**config.mk**
```make
export PLATFORM = ihp-sg13g2
export DESIGN_NAME = im_loader
export DESIGN_NICKNAME = d
export VERILOG_FILES = /design/src/rtl/im_loader.sv
export SDC_FILE = /design/constraint.sdc
export NUM_CORES = 1
export LEC_CHECK = 0
export ABC_CLOCK_PERIOD_IN_PS = 1600
export BUFFER_PORTS_ARGS = -buffer_cell sg13g2_buf_2
export CORE_ASPECT_RATIO = 1.5
export CORE_UTILIZATION = 25
export DETAILED_ROUTE_END_ITERATION = 6
export HOLD_SLACK_MARGIN = 0.15
export PLACE_DENSITY = 0.49
export SYNTH_ARGS = -nofsm -noshare
export SYNTH_HDL_FRONTEND = slang
export SYNTH_SLANG_ARGS = --single-unit
```
**constraint.sdc**
```tcl
create_clock -name clk -period 1.6 [get_ports clk]
set_input_delay 0.32 -clock clk [delete_from_list [all_inputs] [get_ports clk]]
set_output_delay 0.32 -clock clk [all_outputs]
set_load 0.05 [all_outputs]
```
**src/rtl/im_loader.sv**
```systemverilog
// im_loader: boot-time instruction-memory writer; sweeps the memory to zero, then writes a
// big-endian byte stream as 32-bit words from BASE_ADDR. Define IM_LOADER_CHECKSUM_EN for a checksum trailer.
module im_loader #(
    parameter logic [31:0] BASE_ADDR = 32'h3000,
    parameter int unsigned DEPTH     = 4096,
    parameter int unsigned CNT_W     = 13
) (
    input  logic             clk,
    input  logic             reset,
    input  logic             start,
    input  logic [CNT_W-1:0] len,
    input  logic [7:0]       byte_in,
    input  logic             byte_valid,
    output logic             byte_ready,
    output logic             wr_en,
    output logic [31:0]      wr_addr,
    output logic [31:0]      wr_data,
    output logic             busy,
    output logic             done,
    output logic             cpu_hold,
`ifdef IM_LOADER_CHECKSUM_EN
    output logic             cksum_err,
`endif
    output logic [CNT_W-1:0] words_written
);

    typedef enum logic [1:0] {IDLE, CLEAR, LOAD, DONE} state_t;

    localparam logic [CNT_W-1:0] DEPTH_CNT = CNT_W'(DEPTH);
    localparam logic [CNT_W-1:0] LAST_IDX  = CNT_W'(DEPTH - 1);

    state_t           state_q, state_d;
    logic [CNT_W-1:0] len_q, len_d;
    logic [CNT_W-1:0] idx_q, idx_d;
    logic [CNT_W-1:0] words_d;
    logic [23:0]      asm_q, asm_d;
    logic [1:0]       bcnt_q, bcnt_d;
    logic             byte_ready_d, wr_en_d, busy_d, done_d, cpu_hold_d;
    logic [31:0]      wr_addr_d, wr_data_d;

    logic             accept;
    logic [31:0]      word;
    logic [CNT_W-1:0] words_inc;
    logic [31:0]      load_addr;
    logic             err_hold;

    assign accept    = byte_valid && byte_ready;
    assign word      = {asm_q, byte_in};
    assign words_inc = words_written + CNT_W'(1);
    assign load_addr = BASE_ADDR + (32'(words_written) << 2);

`ifdef IM_LOADER_CHECKSUM_EN
    logic [31:0] sum_q, sum_d;
    logic        cks_phase_q, cks_phase_d;
    logic        cksum_err_d;
    assign err_hold = cksum_err;
`else
    assign err_hold = 1'b0;
`endif

    // State and registered outputs
    always_ff @(posedge clk or negedge reset) begin
        if (!reset) begin
            state_q       <= IDLE;
            len_q         <= '0;
            idx_q         <= '0;
            asm_q         <= '0;
            bcnt_q        <= '0;
            byte_ready    <= 1'b0;
            wr_en         <= 1'b0;
            wr_addr       <= BASE_ADDR;
            wr_data       <= '0;
            busy          <= 1'b0;
            done          <= 1'b0;
            cpu_hold      <= 1'b1;
            words_written <= '0;
`ifdef IM_LOADER_CHECKSUM_EN
            sum_q         <= '0;
            cks_phase_q   <= 1'b0;
            cksum_err     <= 1'b0;
`endif
        end else begin
            state_q       <= state_d;
            len_q         <= len_d;
            idx_q         <= idx_d;
            asm_q         <= asm_d;
            bcnt_q        <= bcnt_d;
            byte_ready    <= byte_ready_d;
            wr_en         <= wr_en_d;
            wr_addr       <= wr_addr_d;
            wr_data       <= wr_data_d;
            busy          <= busy_d;
            done          <= done_d;
            cpu_hold      <= cpu_hold_d;
            words_written <= words_d;
`ifdef IM_LOADER_CHECKSUM_EN
            sum_q         <= sum_d;
            cks_phase_q   <= cks_phase_d;
            cksum_err     <= cksum_err_d;
`endif
        end
    end

    // Next-state and next-output logic; values computed here appear on the ports next cycle
    always_comb begin
        state_d      = state_q;
        len_d        = len_q;
        idx_d        = idx_q;
        asm_d        = asm_q;
        bcnt_d       = bcnt_q;
        words_d      = words_written;
        byte_ready_d = 1'b0;
        wr_en_d      = 1'b0;
        wr_addr_d    = wr_addr;
        wr_data_d    = wr_data;
        busy_d       = 1'b0;
        done_d       = 1'b0;
        cpu_hold_d   = 1'b1;
`ifdef IM_LOADER_CHECKSUM_EN
        sum_d        = sum_q;
        cks_phase_d  = cks_phase_q;
        cksum_err_d  = cksum_err;
`endif

        unique case (state_q)
            IDLE, DONE: begin
                if (state_q == DONE) begin
                    done_d     = 1'b1;
                    cpu_hold_d = err_hold;
                end
                if (start) begin
                    state_d    = CLEAR;
                    len_d      = (len > DEPTH_CNT) ? DEPTH_CNT : len;
                    idx_d      = '0;
                    bcnt_d     = '0;
                    words_d    = '0;
                    wr_en_d    = 1'b1;
                    wr_addr_d  = BASE_ADDR;
                    wr_data_d  = '0;
                    busy_d     = 1'b1;
                    done_d     = 1'b0;
                    cpu_hold_d = 1'b1;
`ifdef IM_LOADER_CHECKSUM_EN
                    sum_d       = '0;
                    cks_phase_d = 1'b0;
                    cksum_err_d = 1'b0;
`endif
                end
            end

            // idx_q is the word being cleared in the current cycle
            CLEAR: begin
                busy_d = 1'b1;
                if (idx_q == LAST_IDX) begin
                    if (len_q == '0) begin
                        state_d    = DONE;
                        busy_d     = 1'b0;
                        done_d     = 1'b1;
                        cpu_hold_d = 1'b0;
                    end else begin
                        state_d      = LOAD;
                        byte_ready_d = 1'b1;
                    end
                end else begin
                    idx_d     = idx_q + CNT_W'(1);
                    wr_en_d   = 1'b1;
                    wr_addr_d = wr_addr + 32'd4;
                    wr_data_d = '0;
                end
            end

`ifdef IM_LOADER_CHECKSUM_EN
            // Image words, then a 4-byte trailer compared against the running sum
            LOAD: begin
                busy_d       = 1'b1;
                byte_ready_d = 1'b1;
                if (accept) begin
                    bcnt_d = bcnt_q + 2'd1;
                    asm_d  = {asm_q[15:0], byte_in};
                    if (bcnt_q == 2'd3) begin
                        if (cks_phase_q) begin
                            state_d      = DONE;
                            byte_ready_d = 1'b0;
                            busy_d       = 1'b0;
                            done_d       = 1'b1;
                            cksum_err_d  = (word != sum_q);
                            cpu_hold_d   = (word != sum_q);
                        end else begin
                            wr_en_d   = 1'b1;
                            wr_data_d = word;
                            wr_addr_d = load_addr;
                            words_d   = words_inc;
                            sum_d     = sum_q + word;
                            if (words_inc == len_q) begin
                                cks_phase_d = 1'b1;
                            end
                        end
                    end
                end
            end
`else
            // The final write cycle shows words_written == len_q with byte_ready already low
            LOAD: begin
                busy_d       = 1'b1;
                byte_ready_d = 1'b1;
                if (words_written == len_q) begin
                    state_d      = DONE;
                    byte_ready_d = 1'b0;
                    busy_d       = 1'b0;
                    done_d       = 1'b1;
                    cpu_hold_d   = 1'b0;
                end else if (accept) begin
                    bcnt_d = bcnt_q + 2'd1;
                    asm_d  = {asm_q[15:0], byte_in};
                    if (bcnt_q == 2'd3) begin
                        wr_en_d   = 1'b1;
                        wr_data_d = word;
                        wr_addr_d = load_addr;
                        words_d   = words_inc;
                        if (words_inc == len_q) begin
                            byte_ready_d = 1'b0;
                        end
                    end
                end
            end
`endif
        endcase
    end

endmodule

```
Word-level counts from Yosys, hierarchy flattened
Cells that the tools add are included.
Widths: inputs -> output; s select.

word-level totals
  bits in registers = 136
  input port bits = 25
  output and inout port bits = 82
  logic and storage cells = 101

cells by class
  $add $sub $neg = 5
  $lt $le $gt $ge = 1
  eq/ne operators = 14
  muxes and demuxes = 54
  bitwise operators = 1
  reduce and logical (&&, ||, !) cells = 13

operators with widths
  cell                    number
  $mux 32                 10
  $pmux 32 s3             2
  $mux 13                 6
  $pmux 13 s2             2
  $add 32x3->32 const B   1
  $add 13x1->13 const B   2
  $eq 13x13->1            2
  $mux 1                  21
  $add 14x15->16 const A  1
  $ne 2x2->1 const B      7
  $eq 13x12->1 const B    1
  $gt 13x13->1 const B    1
  $logic_not 13->1        1
  $mux 2                  6
  $pmux 1 s3              4
  $reduce_and 5->1        2
  $reduce_and 3->1        3
  $eq 2x2->1 const B      3
  $pmux 2 s3              1
  $pmux 2 s2              1
  $reduce_and 4->1        1
  $reduce_bool 2->1       2
  $add 2x1->2 const B     1
  $eq 2x1->1 const B      1
  6 further kinds         6

Logic depth before layout (Yosys ltp)
Gate-level depths: netlist of run 1.

  depth after elaboration = 7
  depth in mapped cells = 12
  gate-level depth less buffers = 7

Worst setup path before layout of run 1
OpenSTA, ideal clock, no wires.

  path type = reg-to-reg
  start = register words_written[2]
  end = register wr_data[0]
  library setup time = 0.127 ns
  data arrival time = 1.521 ns
  setup slack = -0.048 ns
  stages on the path, launching flop included = 12
  path buffers = 5
  period minus slack after synthesis = 1.648 ns
  path through = dfrbpq_1 buf_4 xor2_1 or4_1 nor4_2 buf_4 or2_1 buf_8 inv_8 buf_16 buf_16 o21ai_1

on the way
  cells in the longest elaborated chain, start to end = 3

RTL lines
  what                               RTL line  source
  start: declaration                 24        output logic [CNT_W-1:0] words_written
  start signal: assignment           95        words_written <= words_d;
  $eq 13x13->1                       206       if (words_written == len_q) begin
  $ne 2x2->1 (no source line)        --
  $reduce_and 5->1 (no source line)  --
  end signal: assignment             91        wr_data <= wr_data_d;
  end: declaration                   17        output logic [31:0] wr_data,

No other way between the ends.
A chain may end at the register's enable or synchronous reset.

Worst setup path in the final report of run 1
  start = register state_q[0]
  end = register words_written[9]

on the way
  cells in the longest elaborated chain, start to end = 4
  elaborated cells on any way between the ends = 11
  those cells by class = eq/ne: 6; mux: 1; reduce/logical: 4

RTL lines
  what                                                                     RTL line  source
  start: declaration                                                       32        state_t state_q, state_d;
  start signal: assignment                                                 83        state_q <= state_d;
  $eq 2x2->1 / $logic_not 2->1 (equally long branches)                     125       unique case (state_q)
  $reduce_or 2->1                                                          125
  $ne 2x2->1 (no source line) / $reduce_bool 2->1 (equally long branches)  --
  $reduce_and 5->1 (no source line)                                        --

Parallel ways exist; a longest one is shown, timed or not.

==> results of run 1 <==
-- flip-flops by register name (all words and copies together) (netlist names) --
| name | cells |
|---|---|
| asm_q | 24 |
| bcnt_q | 2 |
| busy | 1 |
| byte_ready | 1 |
| cpu_hold | 1 |
| done | 1 |
| idx_q | 13 |
| len_q | 13 |
| state_q | 2 |
| words_written | 13 |
| wr_addr | 30 |
| wr_data | 32 |
| wr_en | 1 |
-- cell type report --
class	count	area, um^2
inverters	53	301
clock inverters	6	32.7
flip-flops and latches	134	6580
repair buffers	293	2710
clock buffers	49	1500
fillers	3310	33900
tie cells	2	14.5
multi-input cells	493	5110
-- path summary, 6_finish.rpt --
| path | from | end | slack, ns |
|---|---|---|---|
| hold / removal | len[10] | len_q[10]$_DFFE_PN0P_ | 0.19 |
| hold reg to reg | idx_q[12]$_DFFE_PN0P_ | idx_q[12]$_DFFE_PN0P_ | 0.27 |
| max in group asynchronous | reset | idx_q[0]$_DFFE_PN0P_ | 0.83 |
| setup reg to reg | state_q[0]$_DFFE_PN0P_ | words_written[9]$_DFFE_PN0P_ | 0.11 |
| min in group asynchronous | reset | wr_addr[5]$_DFFE_PN0P_ | 0.28 |
| setup / recovery | state_q[0]$_DFFE_PN0P_ | words_written[9]$_DFFE_PN0P_ | 0.11 |
-- cell families after synthesis --
kind of cell           after synthesis
AO/OA/AOI/OAI                      153
XOR/XNOR                            42
buffers and inverters              119
flip-flops                         134
multiplexers                        28
other                                1
AND/OR/NAND/NOR                    270
-- cells in the mapped netlist (all sizes together) (2+ instances only) --
library cell	instances
a21o	7
a21oi	26
a221oi	4
a22oi	16
and2	16
and3	4
and4	7
buf	66
dfrbpq	134
inv	53
mux2	28
nand2	38
nand2b	9
nand3	58
nand3b	6
nand4	18
nor2	52
nor2b	11
nor3	16
nor4	26
o21ai	100
or2	5
or3	2
or4	2
xnor2	23
xor2	19
-- where the power goes --
part | switching (mW) | internal [mW]
sequential | 0.189 | 5.17
clock | 1.26 | 2.97
combinational | 1.36 | 0.703
total | 2.81 | 8.84
-- per-layer routing --
layer | global-route usage [%] | vias up | part of all wire, % | wire [um]
Metal1 | - | 3263 | - | -
Metal2 | 15.5 | 2718 | 57 | 16800
Metal3 | 8.21 | 106 | 41 | 12100
Metal4 | 0.101 | 0 | 2.7 | 815
Metal5 | 0 | - | 0 | 0
-- worst min-delay path, stage by stage --
cell	delay, ns
sg13g2_buf_2	0.06
sg13g2_and2_1	0.07
sg13g2_a21o_1	0.07
-- stage by stage --
stage	instances	TNS [ns]
after floorplan	748	0
after global placement	952	-0.980
after detailed placement	952	-1.43
after CTS	1024	0
after global routing	1030	0
final	1030	0
-- timing repair --
action                                  in CTS  in global routing
resized for setup                            1                 10
hold buffers                                17                  0
hold endpoints to repair                    23                  0
setup buffers                                0                  6
endpoints found under the setup margin      23                 49
pin swaps                                    0                  6
==> metrics.txt, run 1 <==
# TYPE chip_impl_metric gauge
chip_impl_info{name="run_status",value="finished, violations left"} 1
chip_impl_info{name="failed_checks",value="max-fanout violations"} 1
chip_impl_metric{name="cts-buffers-inserted",unit=""} 49
chip_impl_metric{name="wl_per_cell",unit="um"} 28.8
chip_impl_metric{name="ys.warnings.count",unit=""} 1
chip_impl_metric{name="finalHoldViolations",unit=""} 0
chip_impl_metric{name="cp.required",unit="ns"} 1.82
chip_impl_metric{name="synth_largest_type_area_fraction",unit="%"} 51.3
chip_impl_metric{name="post_synth_inst_count",unit=""} 747
chip_impl_metric{name="synthMuxAreaShare",unit="%"} 3.97
chip_impl_metric{name="worst_voltage_drop_across_the_vdd_grid",unit="mV"} 9.19
chip_impl_metric{name="core_area",unit="um^2"} 50200
chip_impl_metric{name="grt-ovfl-total",unit=""} 0
chip_impl_metric{name="timing.slew.headroom",unit="%"} 83.7
chip_impl_metric{name="synth.avg_cell_area",unit="um^2"} 17.1
chip_impl_metric{name="largest_net_degree_at_the_start_of_global_routing",unit=""} 17
chip_impl_metric{name="final.period_utilization",unit="%"} 93.2
chip_impl_metric{name="hold_ws",unit="ns"} 0.192
chip_impl_metric{name="final-max-slew-violation-count",unit=""} 0
chip_impl_metric{name="clock_latency",unit="ns"} 0.38
chip_impl_metric{name="final_instance_area",unit="um^2"} 16300
chip_impl_metric{name="drt_wl_total",unit="um"} 29700
chip_impl_info{name="yosysTopAreaCell",value="sg13g2_dfrbpq_1"} 1
chip_impl_metric{name="ctsHtreeMaxLevel",unit=""} 5
chip_impl_metric{name="buffer_levels_on_the_longest_clock_path",unit=""} 3
chip_impl_info{name="endpoint_kind",value="register"} 1
chip_impl_metric{name="number_of_endpoints_failing_setup_at_the_final_stage",unit=""} 0
chip_impl_metric{name="worstPathBufferInverterCount",unit=""} 4
chip_impl_metric{name="remaining_drc_errors",unit=""} 0
chip_impl_metric{name="via_count_of_the_first_global_routing_pass",unit=""} 6046
chip_impl_info{name="worst_path_max_delay_cell",value="sg13g2_dfrbpq_1"} 1
chip_impl_metric{name="worst-path-stages",unit=""} 10
chip_impl_info{name="top_delay_family_on_crit_path",value="buffers and inverters"} 1
chip_impl_metric{name="cts_num_sinks",unit=""} 134
chip_impl_metric{name="synth-seq-cells",unit=""} 134
chip_impl_metric{name="drt_iter0_drc",unit=""} 356
chip_impl_info{name="crit_chain",value="buf_2 > nor2b_1 > a221oi_1 > o21ai_1 > buf_2 > buf_4 > nor3_2 > buf_2 > nand3_1 > o21ai_1"} 1
chip_impl_metric{name="tap-cell-count",unit=""} 0
chip_impl_info{name="worst_hold_path_type",value="in -> reg"} 1
chip_impl_metric{name="track_usage",unit="%"} 5.78
chip_impl_metric{name="synth.lib_cells_used.distinct",unit=""} 34
chip_impl_metric{name="layout-drive-gt1-share",unit="%"} 20.3
chip_impl_metric{name="synth.cell_area",unit="um^2"} 12800
chip_impl_metric{name="drtAntennaViolNets",unit=""} 0
chip_impl_info{name="most_frequently_used_flop_master_after_synthesis",value="sg13g2_dfrbpq_1"} 1
chip_impl_metric{name="worst_r2r_path_depth",unit=""} 10
chip_impl_info{name="synth_comb_area_leader",value="simple AND/OR/NAND/NOR gates"} 1
chip_impl_metric{name="synthXorXnorAreaFrac",unit="%"} 4.76
chip_impl_metric{name="layout.core_utilization",unit="%"} 32.4
chip_impl_metric{name="synth-simple-area-share",unit="%"} 19.5
chip_impl_info{name="critical_path_class",value="reg -> reg"} 1
chip_impl_metric{name="dieHeight",unit="um"} 312
chip_impl_metric{name="final_critical_path_time_including_i_o_delays_and_setup",unit="ns"} 1.49
chip_impl_info{name="setup_repair_after_global_routing_missed_its_margin",value="no"} 1
chip_impl_metric{name="report.power.total",unit="mW"} 11.7
chip_impl_metric{name="insertedDiodeCount",unit=""} 0
chip_impl_metric{name="drt-vias-per-instance",unit=""} 5.91
chip_impl_metric{name="placed_area",unit="um^2"} 14300
chip_impl_metric{name="antenna_violations_before_repair",unit=""} 0
chip_impl_metric{name="area_grow_syn2layout",unit="%"} 27.0
chip_impl_metric{name="worst_slew_pin_slew",unit="ns"} 0.408
chip_impl_metric{name="clk_pin_slew_worst_paths",unit="ns"} 0.03
chip_impl_metric{name="rows",unit=""} 72
chip_impl_metric{name="finalWeightedCongestion",unit=""} 0.507
chip_impl_metric{name="cp_data_arrival_time",unit="ns"} 1.71
chip_impl_metric{name="top_level_ports",unit=""} 107
chip_impl_metric{name="critPathMaxStageDelay",unit="ns"} 0.21
chip_impl_metric{name="fanout_violations",unit=""} 1
chip_impl_info{name="library_cell_appearing_most_often_on_the_critical_path",value="sg13g2_buf_2"} 1
chip_impl_metric{name="place.port_buffers",unit=""} 104
chip_impl_metric{name="dp_hpwl",unit="um"} 23200
chip_impl_metric{name="drt_pre_antenna_iters",unit=""} 4
chip_impl_metric{name="critPathMaxFanout",unit=""} 8
chip_impl_metric{name="clock.fmax",unit="GHz"} 0.670
chip_impl_metric{name="initial_utilization",unit="%"} 25.5
chip_impl_metric{name="net_total_in_the_final_layout",unit=""} 1051
chip_impl_metric{name="synth.yosys.seq_area_share",unit="%"} 51.3
chip_impl_info{name="cts_tree",value="done"} 1
chip_impl_info{name="mostFrequentLayoutCells",value="sg13g2_buf_1, sg13g2_dfrbpq_1, sg13g2_buf_2, sg13g2_o21ai_1"} 1
chip_impl_metric{name="powerDensity",unit="nW/um^2"} 717
chip_impl_metric{name="dieArea",unit="um^2"} 68600
chip_impl_info{name="clk_root_buffer_cell",value="sg13g2_buf_8"} 1
chip_impl_metric{name="final_critical_path_setup_slack",unit="ns"} 0.108
chip_impl_metric{name="via_count",unit=""} 6087
chip_impl_metric{name="grt_pass1_wl",unit="um"} 44700
chip_impl_metric{name="compound_gate_fraction_of_synth_area",unit="%"} 11.4
chip_impl_metric{name="cap_violations",unit=""} 0
chip_impl_metric{name="pre_cts_ws",unit="ns"} -0.0752
chip_impl_info{name="synth_area_leaders",value="sg13g2_dfrbpq_1, sg13g2_o21ai_1, sg13g2_nand3_1, sg13g2_mux2_1, sg13g2_nor2_1"} 1
chip_impl_metric{name="die_width",unit="um"} 220
chip_impl_info{name="mostFrequentLayoutCell",value="sg13g2_buf_1"} 1
chip_impl_metric{name="worst_hold_path.num_cells",unit=""} 3
chip_impl_metric{name="maximum_clock_skew_at_final_layout",unit="ns"} 0.00898
chip_impl_metric{name="cellLeakagePower",unit="nW"} 2210
chip_impl_info{name="cp-start-kind",value="register"} 1
Note: power is estimated with default switching activity, not from simulation.
==> run 2, diff against run 1 <==
==> constraint.sdc (replaced) <==
create_clock -name clk -period 1.6 [get_ports clk]
set_input_delay 0.24 -clock clk [delete_from_list [all_inputs] [get_ports clk]]
set_output_delay 0.24 -clock clk [all_outputs]
set_load 0.05 [all_outputs]
==> metrics.txt, run 2 (same netlist as run 1, synthesis figures left out) <==
# TYPE chip_impl_metric gauge
chip_impl_metric{name="switching_component_of_the_power",unit="mW"} 2.80
chip_impl_metric{name="rows",unit=""} 72
chip_impl_metric{name="maximum_clock_skew_at_final_layout",unit="ns"} 0.00609
chip_impl_metric{name="core_area",unit="um^2"} 50200
chip_impl_metric{name="place.port_buffers",unit=""} 104
chip_impl_metric{name="fanout_violations",unit=""} 1
chip_impl_metric{name="power.share.switching",unit="%"} 24.0
chip_impl_metric{name="cts-buffers-inserted",unit=""} 49
chip_impl_info{name="top_layer",value="Metal4"} 1
chip_impl_metric{name="antenna_violations_before_repair",unit=""} 0
chip_impl_metric{name="net_total_in_the_final_layout",unit=""} 1049
chip_impl_metric{name="grt-ovfl-total",unit=""} 0
chip_impl_info{name="cp-start-kind",value="register"} 1
chip_impl_metric{name="grt_pass1_wl",unit="um"} 44900
chip_impl_metric{name="dieArea",unit="um^2"} 68600
chip_impl_metric{name="cts_num_sinks",unit=""} 134
chip_impl_metric{name="area_grow_syn2layout",unit="%"} 27.3
chip_impl_metric{name="clk_pin_slew_worst_paths",unit="ns"} 0.03
chip_impl_metric{name="die_width",unit="um"} 220
chip_impl_info{name="cts_tree",value="done"} 1
chip_impl_metric{name="timing.setup.tns",unit="ns"} 0
chip_impl_metric{name="clockPowerShare",unit="%"} 36.5
chip_impl_info{name="mostFrequentLayoutCells",value="sg13g2_buf_1, sg13g2_dfrbpq_1, sg13g2_buf_2, sg13g2_o21ai_1"} 1
chip_impl_metric{name="buffer_levels_on_the_longest_clock_path",unit=""} 3
chip_impl_metric{name="comb_power_share",unit="%"} 17.6
chip_impl_metric{name="final.period_utilization",unit="%"} 93.6
chip_impl_metric{name="seq_power_share",unit="%"} 46.0
chip_impl_metric{name="fin_cells",unit=""} 1030
chip_impl_metric{name="critPathMaxFanout",unit=""} 7
chip_impl_metric{name="remaining_drc_errors",unit=""} 0
chip_impl_info{name="crit_path_start",value="words_written[1]$_DFFE_PN0P_"} 1
chip_impl_info{name="clk_root_buffer_cell",value="sg13g2_buf_8"} 1
chip_impl_metric{name="hold_ws",unit="ns"} 0.188
chip_impl_metric{name="powerDensity",unit="nW/um^2"} 715
chip_impl_info{name="worst_hold_path_type",value="in -> reg"} 1
chip_impl_metric{name="clock_latency",unit="ns"} 0.37
chip_impl_info{name="endpoint_kind",value="register"} 1
chip_impl_info{name="largest-register",value="wr_data"} 1
chip_impl_metric{name="cp_data_arrival_time",unit="ns"} 1.73
chip_impl_metric{name="dpl.cell_count",unit=""} 946
chip_impl_metric{name="insertedDiodeCount",unit=""} 0
chip_impl_metric{name="drt_wl_total",unit="um"} 29700
chip_impl_metric{name="cp.required",unit="ns"} 1.83
chip_impl_metric{name="drt-vias-per-instance",unit=""} 6.05
chip_impl_metric{name="worst_slew_pin_slew",unit="ns"} 0.386
chip_impl_info{name="run_status",value="finished, violations left"} 1
chip_impl_metric{name="final-max-slew-violation-count",unit=""} 0
chip_impl_metric{name="wl_metal3",unit="um"} 12300
chip_impl_metric{name="drt_pre_antenna_iters",unit=""} 5
chip_impl_metric{name="dp_hpwl",unit="um"} 23300
chip_impl_info{name="r2r_start",value="words_written[1]$_DFFE_PN0P_"} 1
chip_impl_metric{name="drt-metal2-wl",unit="um"} 16200
chip_impl_info{name="min_from",value="start"} 1
chip_impl_info{name="registers_with_the_most_flip_flops",value="wr_data x32, wr_addr x30, asm_q x24"} 1
chip_impl_metric{name="initial_utilization",unit="%"} 25.5
chip_impl_metric{name="final_critical_path_time_including_i_o_delays_and_setup",unit="ns"} 1.50
chip_impl_metric{name="track_usage",unit="%"} 5.85
chip_impl_metric{name="tap-cell-count",unit=""} 0
chip_impl_metric{name="ctsHtreeMaxLevel",unit=""} 5
chip_impl_metric{name="wl_per_cell",unit="um"} 28.8
chip_impl_metric{name="cellLeakagePower",unit="nW"} 2210
chip_impl_metric{name="clock.fmax",unit="GHz"} 0.668
chip_impl_metric{name="timing.slew.headroom",unit="%"} 84.6
chip_impl_metric{name="number_of_endpoints_failing_setup_at_the_final_stage",unit=""} 0
chip_impl_metric{name="drtAntennaViolNets",unit=""} 0
chip_impl_metric{name="worst_voltage_drop_across_the_vdd_grid",unit="mV"} 9.88
chip_impl_metric{name="finalWeightedCongestion",unit=""} 0.498
chip_impl_metric{name="via_count_of_the_first_global_routing_pass",unit=""} 6272
chip_impl_metric{name="metal4RoutedLength",unit="um"} 1160
chip_impl_metric{name="drt_iter0_drc",unit=""} 313
chip_impl_info{name="mostFrequentLayoutCell",value="sg13g2_buf_1"} 1
chip_impl_metric{name="largest_reg_flops",unit=""} 32
chip_impl_metric{name="largest_net_degree_at_the_start_of_global_routing",unit=""} 17
chip_impl_metric{name="layout-drive-gt1-share",unit="%"} 20.4
chip_impl_metric{name="report.power.total",unit="mW"} 11.6
chip_impl_info{name="failed_checks",value="max-fanout violations"} 1
chip_impl_metric{name="finalHoldViolations",unit=""} 0
chip_impl_metric{name="via_count",unit=""} 6234
chip_impl_metric{name="dieHeight",unit="um"} 312
chip_impl_metric{name="layout.core_utilization",unit="%"} 32.5
chip_impl_info{name="critical_path_class",value="reg -> reg"} 1
chip_impl_metric{name="power.internal",unit="mW"} 8.85
chip_impl_metric{name="top_level_ports",unit=""} 107
chip_impl_metric{name="cap_violations",unit=""} 0
[run 2: cell count changes in the layout (fill, tap and decap cells not counted), sizes merged]
cell and delta:
dlygate4sd3 +4, buf -4
[run 2: area by class of cell]
cell class / count / area, um^2
fill: 3311 / 33900
sequential: 134 / 6580
multi-input combinational: 493 / 5120
timing repair buffer: 291 / 2730
clock buffer: 51 / 1520
inverter: 53 / 301
clock inverter: 6 / 32.7
tie: 2 / 14.5
[run 2: metrics by stage]
step / instance area (um^2) / worst slack (ns)
3_5_place_dp: 14300 / -0.165
6_report: 16300 / 0.103
2_1_floorplan: 12800 / 0.0423
5_1_grt: 16300 / -0.00618
3_3_place_gp: 14300 / -0.165
4_1_cts: 16200 / -0.00475
[run 2: metal layers]
layer / track usage, % / up-vias
Metal5: 0 / -
Metal1: - / 3259
Metal2: 15.4 / 2829
Metal4: 0.189 / 0
Metal3: 8.50 / 146
[run 2: worst paths after layout]
check                                                 to  slack (ns)  cells after the start
max                        words_written[12]$_DFFE_PN0P_        0.10                      9
min                                idx_q[12]$_DFFE_PN0P_        0.19                      4
max reg2reg                words_written[12]$_DFFE_PN0P_        0.10                      9
min reg2reg                        idx_q[12]$_DFFE_PN0P_        0.28                      2
max in group asynchronous           idx_q[3]$_DFFE_PN0P_        0.96                      3
min in group asynchronous         wr_addr[3]$_DFFE_PN0P_        0.29                      2
[run 2: critical path: stages, from the launching register on]
cell and delay, ns:
sg13g2_dfrbpq_2 0.19, sg13g2_buf_1 0.16, sg13g2_nand4_1 0.14, sg13g2_buf_2 0.12, sg13g2_nor4_2 0.16, sg13g2_and2_1 0.14
sg13g2_buf_1 0.10, sg13g2_nand4_1 0.14, sg13g2_xor2_1 0.13, sg13g2_nor2_1 0.09
[run 2: what timing repair did]
item	in CTS	in global routing
setup endpoints to repair	42	63
setup buffers	0	6
gates resized for setup	5	6
pin swaps	1	8
hold buffers	21	0
endpoints found under the hold margin	29	0
[run 2: power by group through the flow]
stage / clock [mW] / sequential (mW) / combinational [mW]
after floorplan: 0 / 6.07 / 0.693
after global routing: 4.49 / 5.40 / 2.20
final: 4.25 / 5.35 / 2.05
after CTS: 4.31 / 5.36 / 2.06
after detailed placement: 0 / 5.40 / 2.02
after global placement: 0 / 5.39 / 2.02
==> run 3, diff against run 2 <==
--- a/config.mk
+++ b/config.mk
@@ -8,7 +8,9 @@
 export ABC_CLOCK_PERIOD_IN_PS = 1600
 export BUFFER_PORTS_ARGS = -buffer_cell sg13g2_buf_2
 export CORE_ASPECT_RATIO = 1.5
+export CORE_MARGIN = 22
 export CORE_UTILIZATION = 25
+export CTS_CLUSTER_SIZE = 6
 export DETAILED_ROUTE_END_ITERATION = 6
 export HOLD_SLACK_MARGIN = 0.15
 export PLACE_DENSITY = 0.49
==> metrics.txt, run 3 (same netlist as run 1, synthesis figures left out) <==
# TYPE chip_impl_metric gauge
chip_impl_metric{name="drt_pre_antenna_iters",unit=""} 4
chip_impl_info{name="mostFrequentLayoutCells",value="sg13g2_buf_1, sg13g2_buf_2, sg13g2_dfrbpq_1, sg13g2_o21ai_1"} 1
chip_impl_metric{name="final_instance_area",unit="um^2"} 16300
chip_impl_metric{name="worst-path-stages",unit=""} 9
chip_impl_metric{name="dp_hpwl",unit="um"} 23700
chip_impl_metric{name="tap-cell-count",unit=""} 0
chip_impl_metric{name="net_total_in_the_final_layout",unit=""} 1051
chip_impl_metric{name="cts-buffers-inserted",unit=""} 49
chip_impl_metric{name="cellLeakagePower",unit="nW"} 2260
chip_impl_metric{name="wl_per_cell",unit="um"} 29.5
chip_impl_metric{name="clock_latency",unit="ns"} 0.38
chip_impl_metric{name="core_area",unit="um^2"} 50900
chip_impl_metric{name="rows",unit=""} 73
chip_impl_metric{name="largest_reg_flops",unit=""} 32
chip_impl_metric{name="buffer_levels_on_the_longest_clock_path",unit=""} 3
chip_impl_metric{name="worst_slew_pin_slew",unit="ns"} 0.429
chip_impl_metric{name="area_grow_syn2layout",unit="%"} 27.1
chip_impl_metric{name="final_critical_path_time_including_i_o_delays_and_setup",unit="ns"} 1.52
chip_impl_metric{name="finalWeightedCongestion",unit=""} 0.509
chip_impl_metric{name="layout.core_utilization",unit="%"} 32.0
chip_impl_metric{name="fin_cells",unit=""} 1032
chip_impl_info{name="critical_path_class",value="reg -> reg"} 1
chip_impl_metric{name="seqCellArea",unit="um^2"} 6580
chip_impl_metric{name="worstPathBufferInverterCount",unit=""} 3
chip_impl_metric{name="fanout_violations",unit=""} 1
chip_impl_info{name="r2r-end",value="words_written[9]$_DFFE_PN0P_"} 1
chip_impl_metric{name="report.power.total",unit="mW"} 11.7
chip_impl_info{name="cts_tree",value="done"} 1
chip_impl_metric{name="drt_iter0_drc",unit=""} 288
chip_impl_info{name="top_delay_family_on_crit_path",value="compound AO/OA/AOI/OAI gates"} 1
chip_impl_metric{name="final_critical_path_setup_slack",unit="ns"} 0.0762
chip_impl_metric{name="initial_utilization",unit="%"} 25.2
chip_impl_metric{name="cp.required",unit="ns"} 1.81
chip_impl_metric{name="die_width",unit="um"} 229
chip_impl_info{name="worst_hold_path_type",value="in -> reg"} 1
chip_impl_metric{name="timing.setup.tns",unit="ns"} 0
chip_impl_metric{name="dpl.cell_count",unit=""} 945
chip_impl_metric{name="drt_wl_total",unit="um"} 30400
chip_impl_metric{name="insertedDiodeCount",unit=""} 0
chip_impl_metric{name="hold_ws",unit="ns"} 0.172
chip_impl_metric{name="worst_hold_path.num_cells",unit=""} 3
chip_impl_metric{name="ctsHtreeMaxLevel",unit=""} 5
chip_impl_info{name="largest-register",value="wr_data"} 1
chip_impl_metric{name="critPathMaxFanout",unit=""} 8
chip_impl_metric{name="worst_voltage_drop_across_the_vdd_grid",unit="mV"} 8.24
chip_impl_metric{name="worst_r2r_path_depth",unit=""} 9
chip_impl_metric{name="drt-vias-per-instance",unit=""} 6.02
chip_impl_info{name="run_status",value="finished, violations left"} 1
chip_impl_info{name="setup_repair_after_global_routing_missed_its_margin",value="yes"} 1
chip_impl_metric{name="clk_pin_slew_worst_paths",unit="ns"} 0.03
chip_impl_metric{name="critPathMaxStageDelay",unit="ns"} 0.27
chip_impl_info{name="min_from",value="start"} 1
chip_impl_metric{name="final.period_utilization",unit="%"} 95.2
chip_impl_info{name="endpoint_kind",value="register"} 1
chip_impl_metric{name="via_count_of_the_first_global_routing_pass",unit=""} 6350
chip_impl_metric{name="largest_net_degree_at_the_start_of_global_routing",unit=""} 17
chip_impl_metric{name="pre_cts_ws",unit="ns"} -0.237
chip_impl_metric{name="dieHeight",unit="um"} 321
chip_impl_metric{name="cp_data_arrival_time",unit="ns"} 1.73
chip_impl_metric{name="ff2ff_setup_slack",unit="ns"} 0.08
chip_impl_metric{name="cap_violations",unit=""} 0
chip_impl_metric{name="multiInputGateArea",unit="um^2"} 5100
chip_impl_metric{name="dieArea",unit="um^2"} 73500
chip_impl_metric{name="top_level_ports",unit=""} 107
chip_impl_metric{name="metal4RoutedLength",unit="um"} 805
chip_impl_metric{name="layout-drive-gt1-share",unit="%"} 20.4
chip_impl_metric{name="cts_num_sinks",unit=""} 134
chip_impl_info{name="worst_path_max_delay_cell",value="sg13g2_a221oi_1"} 1
chip_impl_metric{name="drtAntennaViolNets",unit=""} 0
chip_impl_metric{name="track_usage",unit="%"} 5.60
chip_impl_info{name="failed_checks",value="max-fanout violations"} 1
chip_impl_info{name="r2r_start",value="state_q[0]$_DFFE_PN0P_"} 1
chip_impl_info{name="library_cell_appearing_most_often_on_the_critical_path",value="sg13g2_o21ai_1"} 1
chip_impl_info{name="clk_root_buffer_cell",value="sg13g2_buf_8"} 1
chip_impl_metric{name="timing.slew.headroom",unit="%"} 82.9
chip_impl_metric{name="number_of_endpoints_failing_setup_at_the_final_stage",unit=""} 0
chip_impl_metric{name="maximum_clock_skew_at_final_layout",unit="ns"} 0.0108
chip_impl_metric{name="remaining_drc_errors",unit=""} 0
chip_impl_metric{name="drt-metal2-wl",unit="um"} 16900
chip_impl_metric{name="nFillCells",unit=""} 3382
chip_impl_metric{name="placed_area",unit="um^2"} 14200
chip_impl_metric{name="place.port_buffers",unit=""} 104
chip_impl_metric{name="grt-ovfl-total",unit=""} 0
chip_impl_metric{name="powerDensity",unit="nW/um^2"} 717
chip_impl_metric{name="antenna_violations_before_repair",unit=""} 0
chip_impl_metric{name="finalHoldViolations",unit=""} 0
chip_impl_info{name="mostFrequentLayoutCell",value="sg13g2_buf_1"} 1
chip_impl_info{name="cp-start-kind",value="register"} 1
chip_impl_metric{name="grt_pass1_wl",unit="um"} 45800
chip_impl_metric{name="via_count",unit=""} 6213
chip_impl_info{name="worst_hold_path.endpoint",value="state_q[0]$_DFFE_PN0P_"} 1
chip_impl_metric{name="final-max-slew-violation-count",unit=""} 0
chip_impl_info{name="crit_chain",value="buf_4 > xnor2_1 > a221oi_1 > nand4_1 > buf_1 > buf_2 > nand2_2 > o21ai_1 > o21ai_1"} 1
chip_impl_metric{name="wl_metal3",unit="um"} 12700
chip_impl_metric{name="clock.fmax",unit="GHz"} 0.656
chip_impl_info{name="registers_with_the_most_flip_flops",value="wr_data x32, wr_addr x30, asm_q x24"} 1
run 3: cell count changes in the layout (fill, tap and decap cells not counted), sizes merged:
cell	previous run	this run
dlygate4sd3	21	20
buf	321	324
run 3: layer usage:
layer	global-route usage, %	vias up	part of all wire (%)
Metal1	-	3256	-
Metal4	0.0537	0	2.6
Metal5	0	-	0
Metal2	14.6	2861	56
Metal3	8.41	96	42
run 3: tightest hold or removal path, cell delays in order:
cell and delay (ns):
sg13g2_buf_2 0.10, sg13g2_a21oi_1 0.10, sg13g2_o21ai_1 0.06
run 3: layout make-up:
class / instances / area share, %
clock inverter: 6 / 0.201
clock buffer: 51 / 9.33
inverter: 53 / 1.85
multi-input combinational: 493 / 31.4
tie: 2 / 0.0892
timing repair buffer: 293 / 16.7
sequential: 134 / 40.4
run 3: worst max-delay path by stage:
stage | startpoint | to | slack (ns)
floorplan | words_written[6]$_DFFE_PN0P_ | wr_data[0]$_DFFE_PN0P_ | 0.04
global placement | len_q[2]$_DFFE_PN0P_ | asm_q[15]$_DFFE_PN0P_ | -0.23
detailed placement | words_written[2]$_DFFE_PN0P_ | asm_q[23]$_DFFE_PN0P_ | -0.24
CTS | byte_ready$_DFF_PN0_ | words_written[9]$_DFFE_PN0P_ | -0.003
global route | words_written[6]$_DFFE_PN0P_ | wr_data[7]$_DFFE_PN0P_ | -0.02
finish | state_q[0]$_DFFE_PN0P_ | words_written[9]$_DFFE_PN0P_ | 0.08
run 3: timing repair:
item | CTS | global route
cloned | 0 | 0
endpoints found under the setup margin | 42 | 61
hold endpoints to repair | 28 | 0
setup buffers | 2 | 9
hold buffers | 20 | 0
gates resized for setup | 2 | 19
pin swaps | 1 | 15
run 3: where the power goes:
| group | internal, mW | switching [mW] | total, mW |
|---|---|---|---|
| logic | 0.692 | 1.37 | 2.06 |
| registers | 5.17 | 0.178 | 5.35 |
| clock network | 2.99 | 1.26 | 4.25 |
| total | 8.85 | 2.82 | 11.7 |
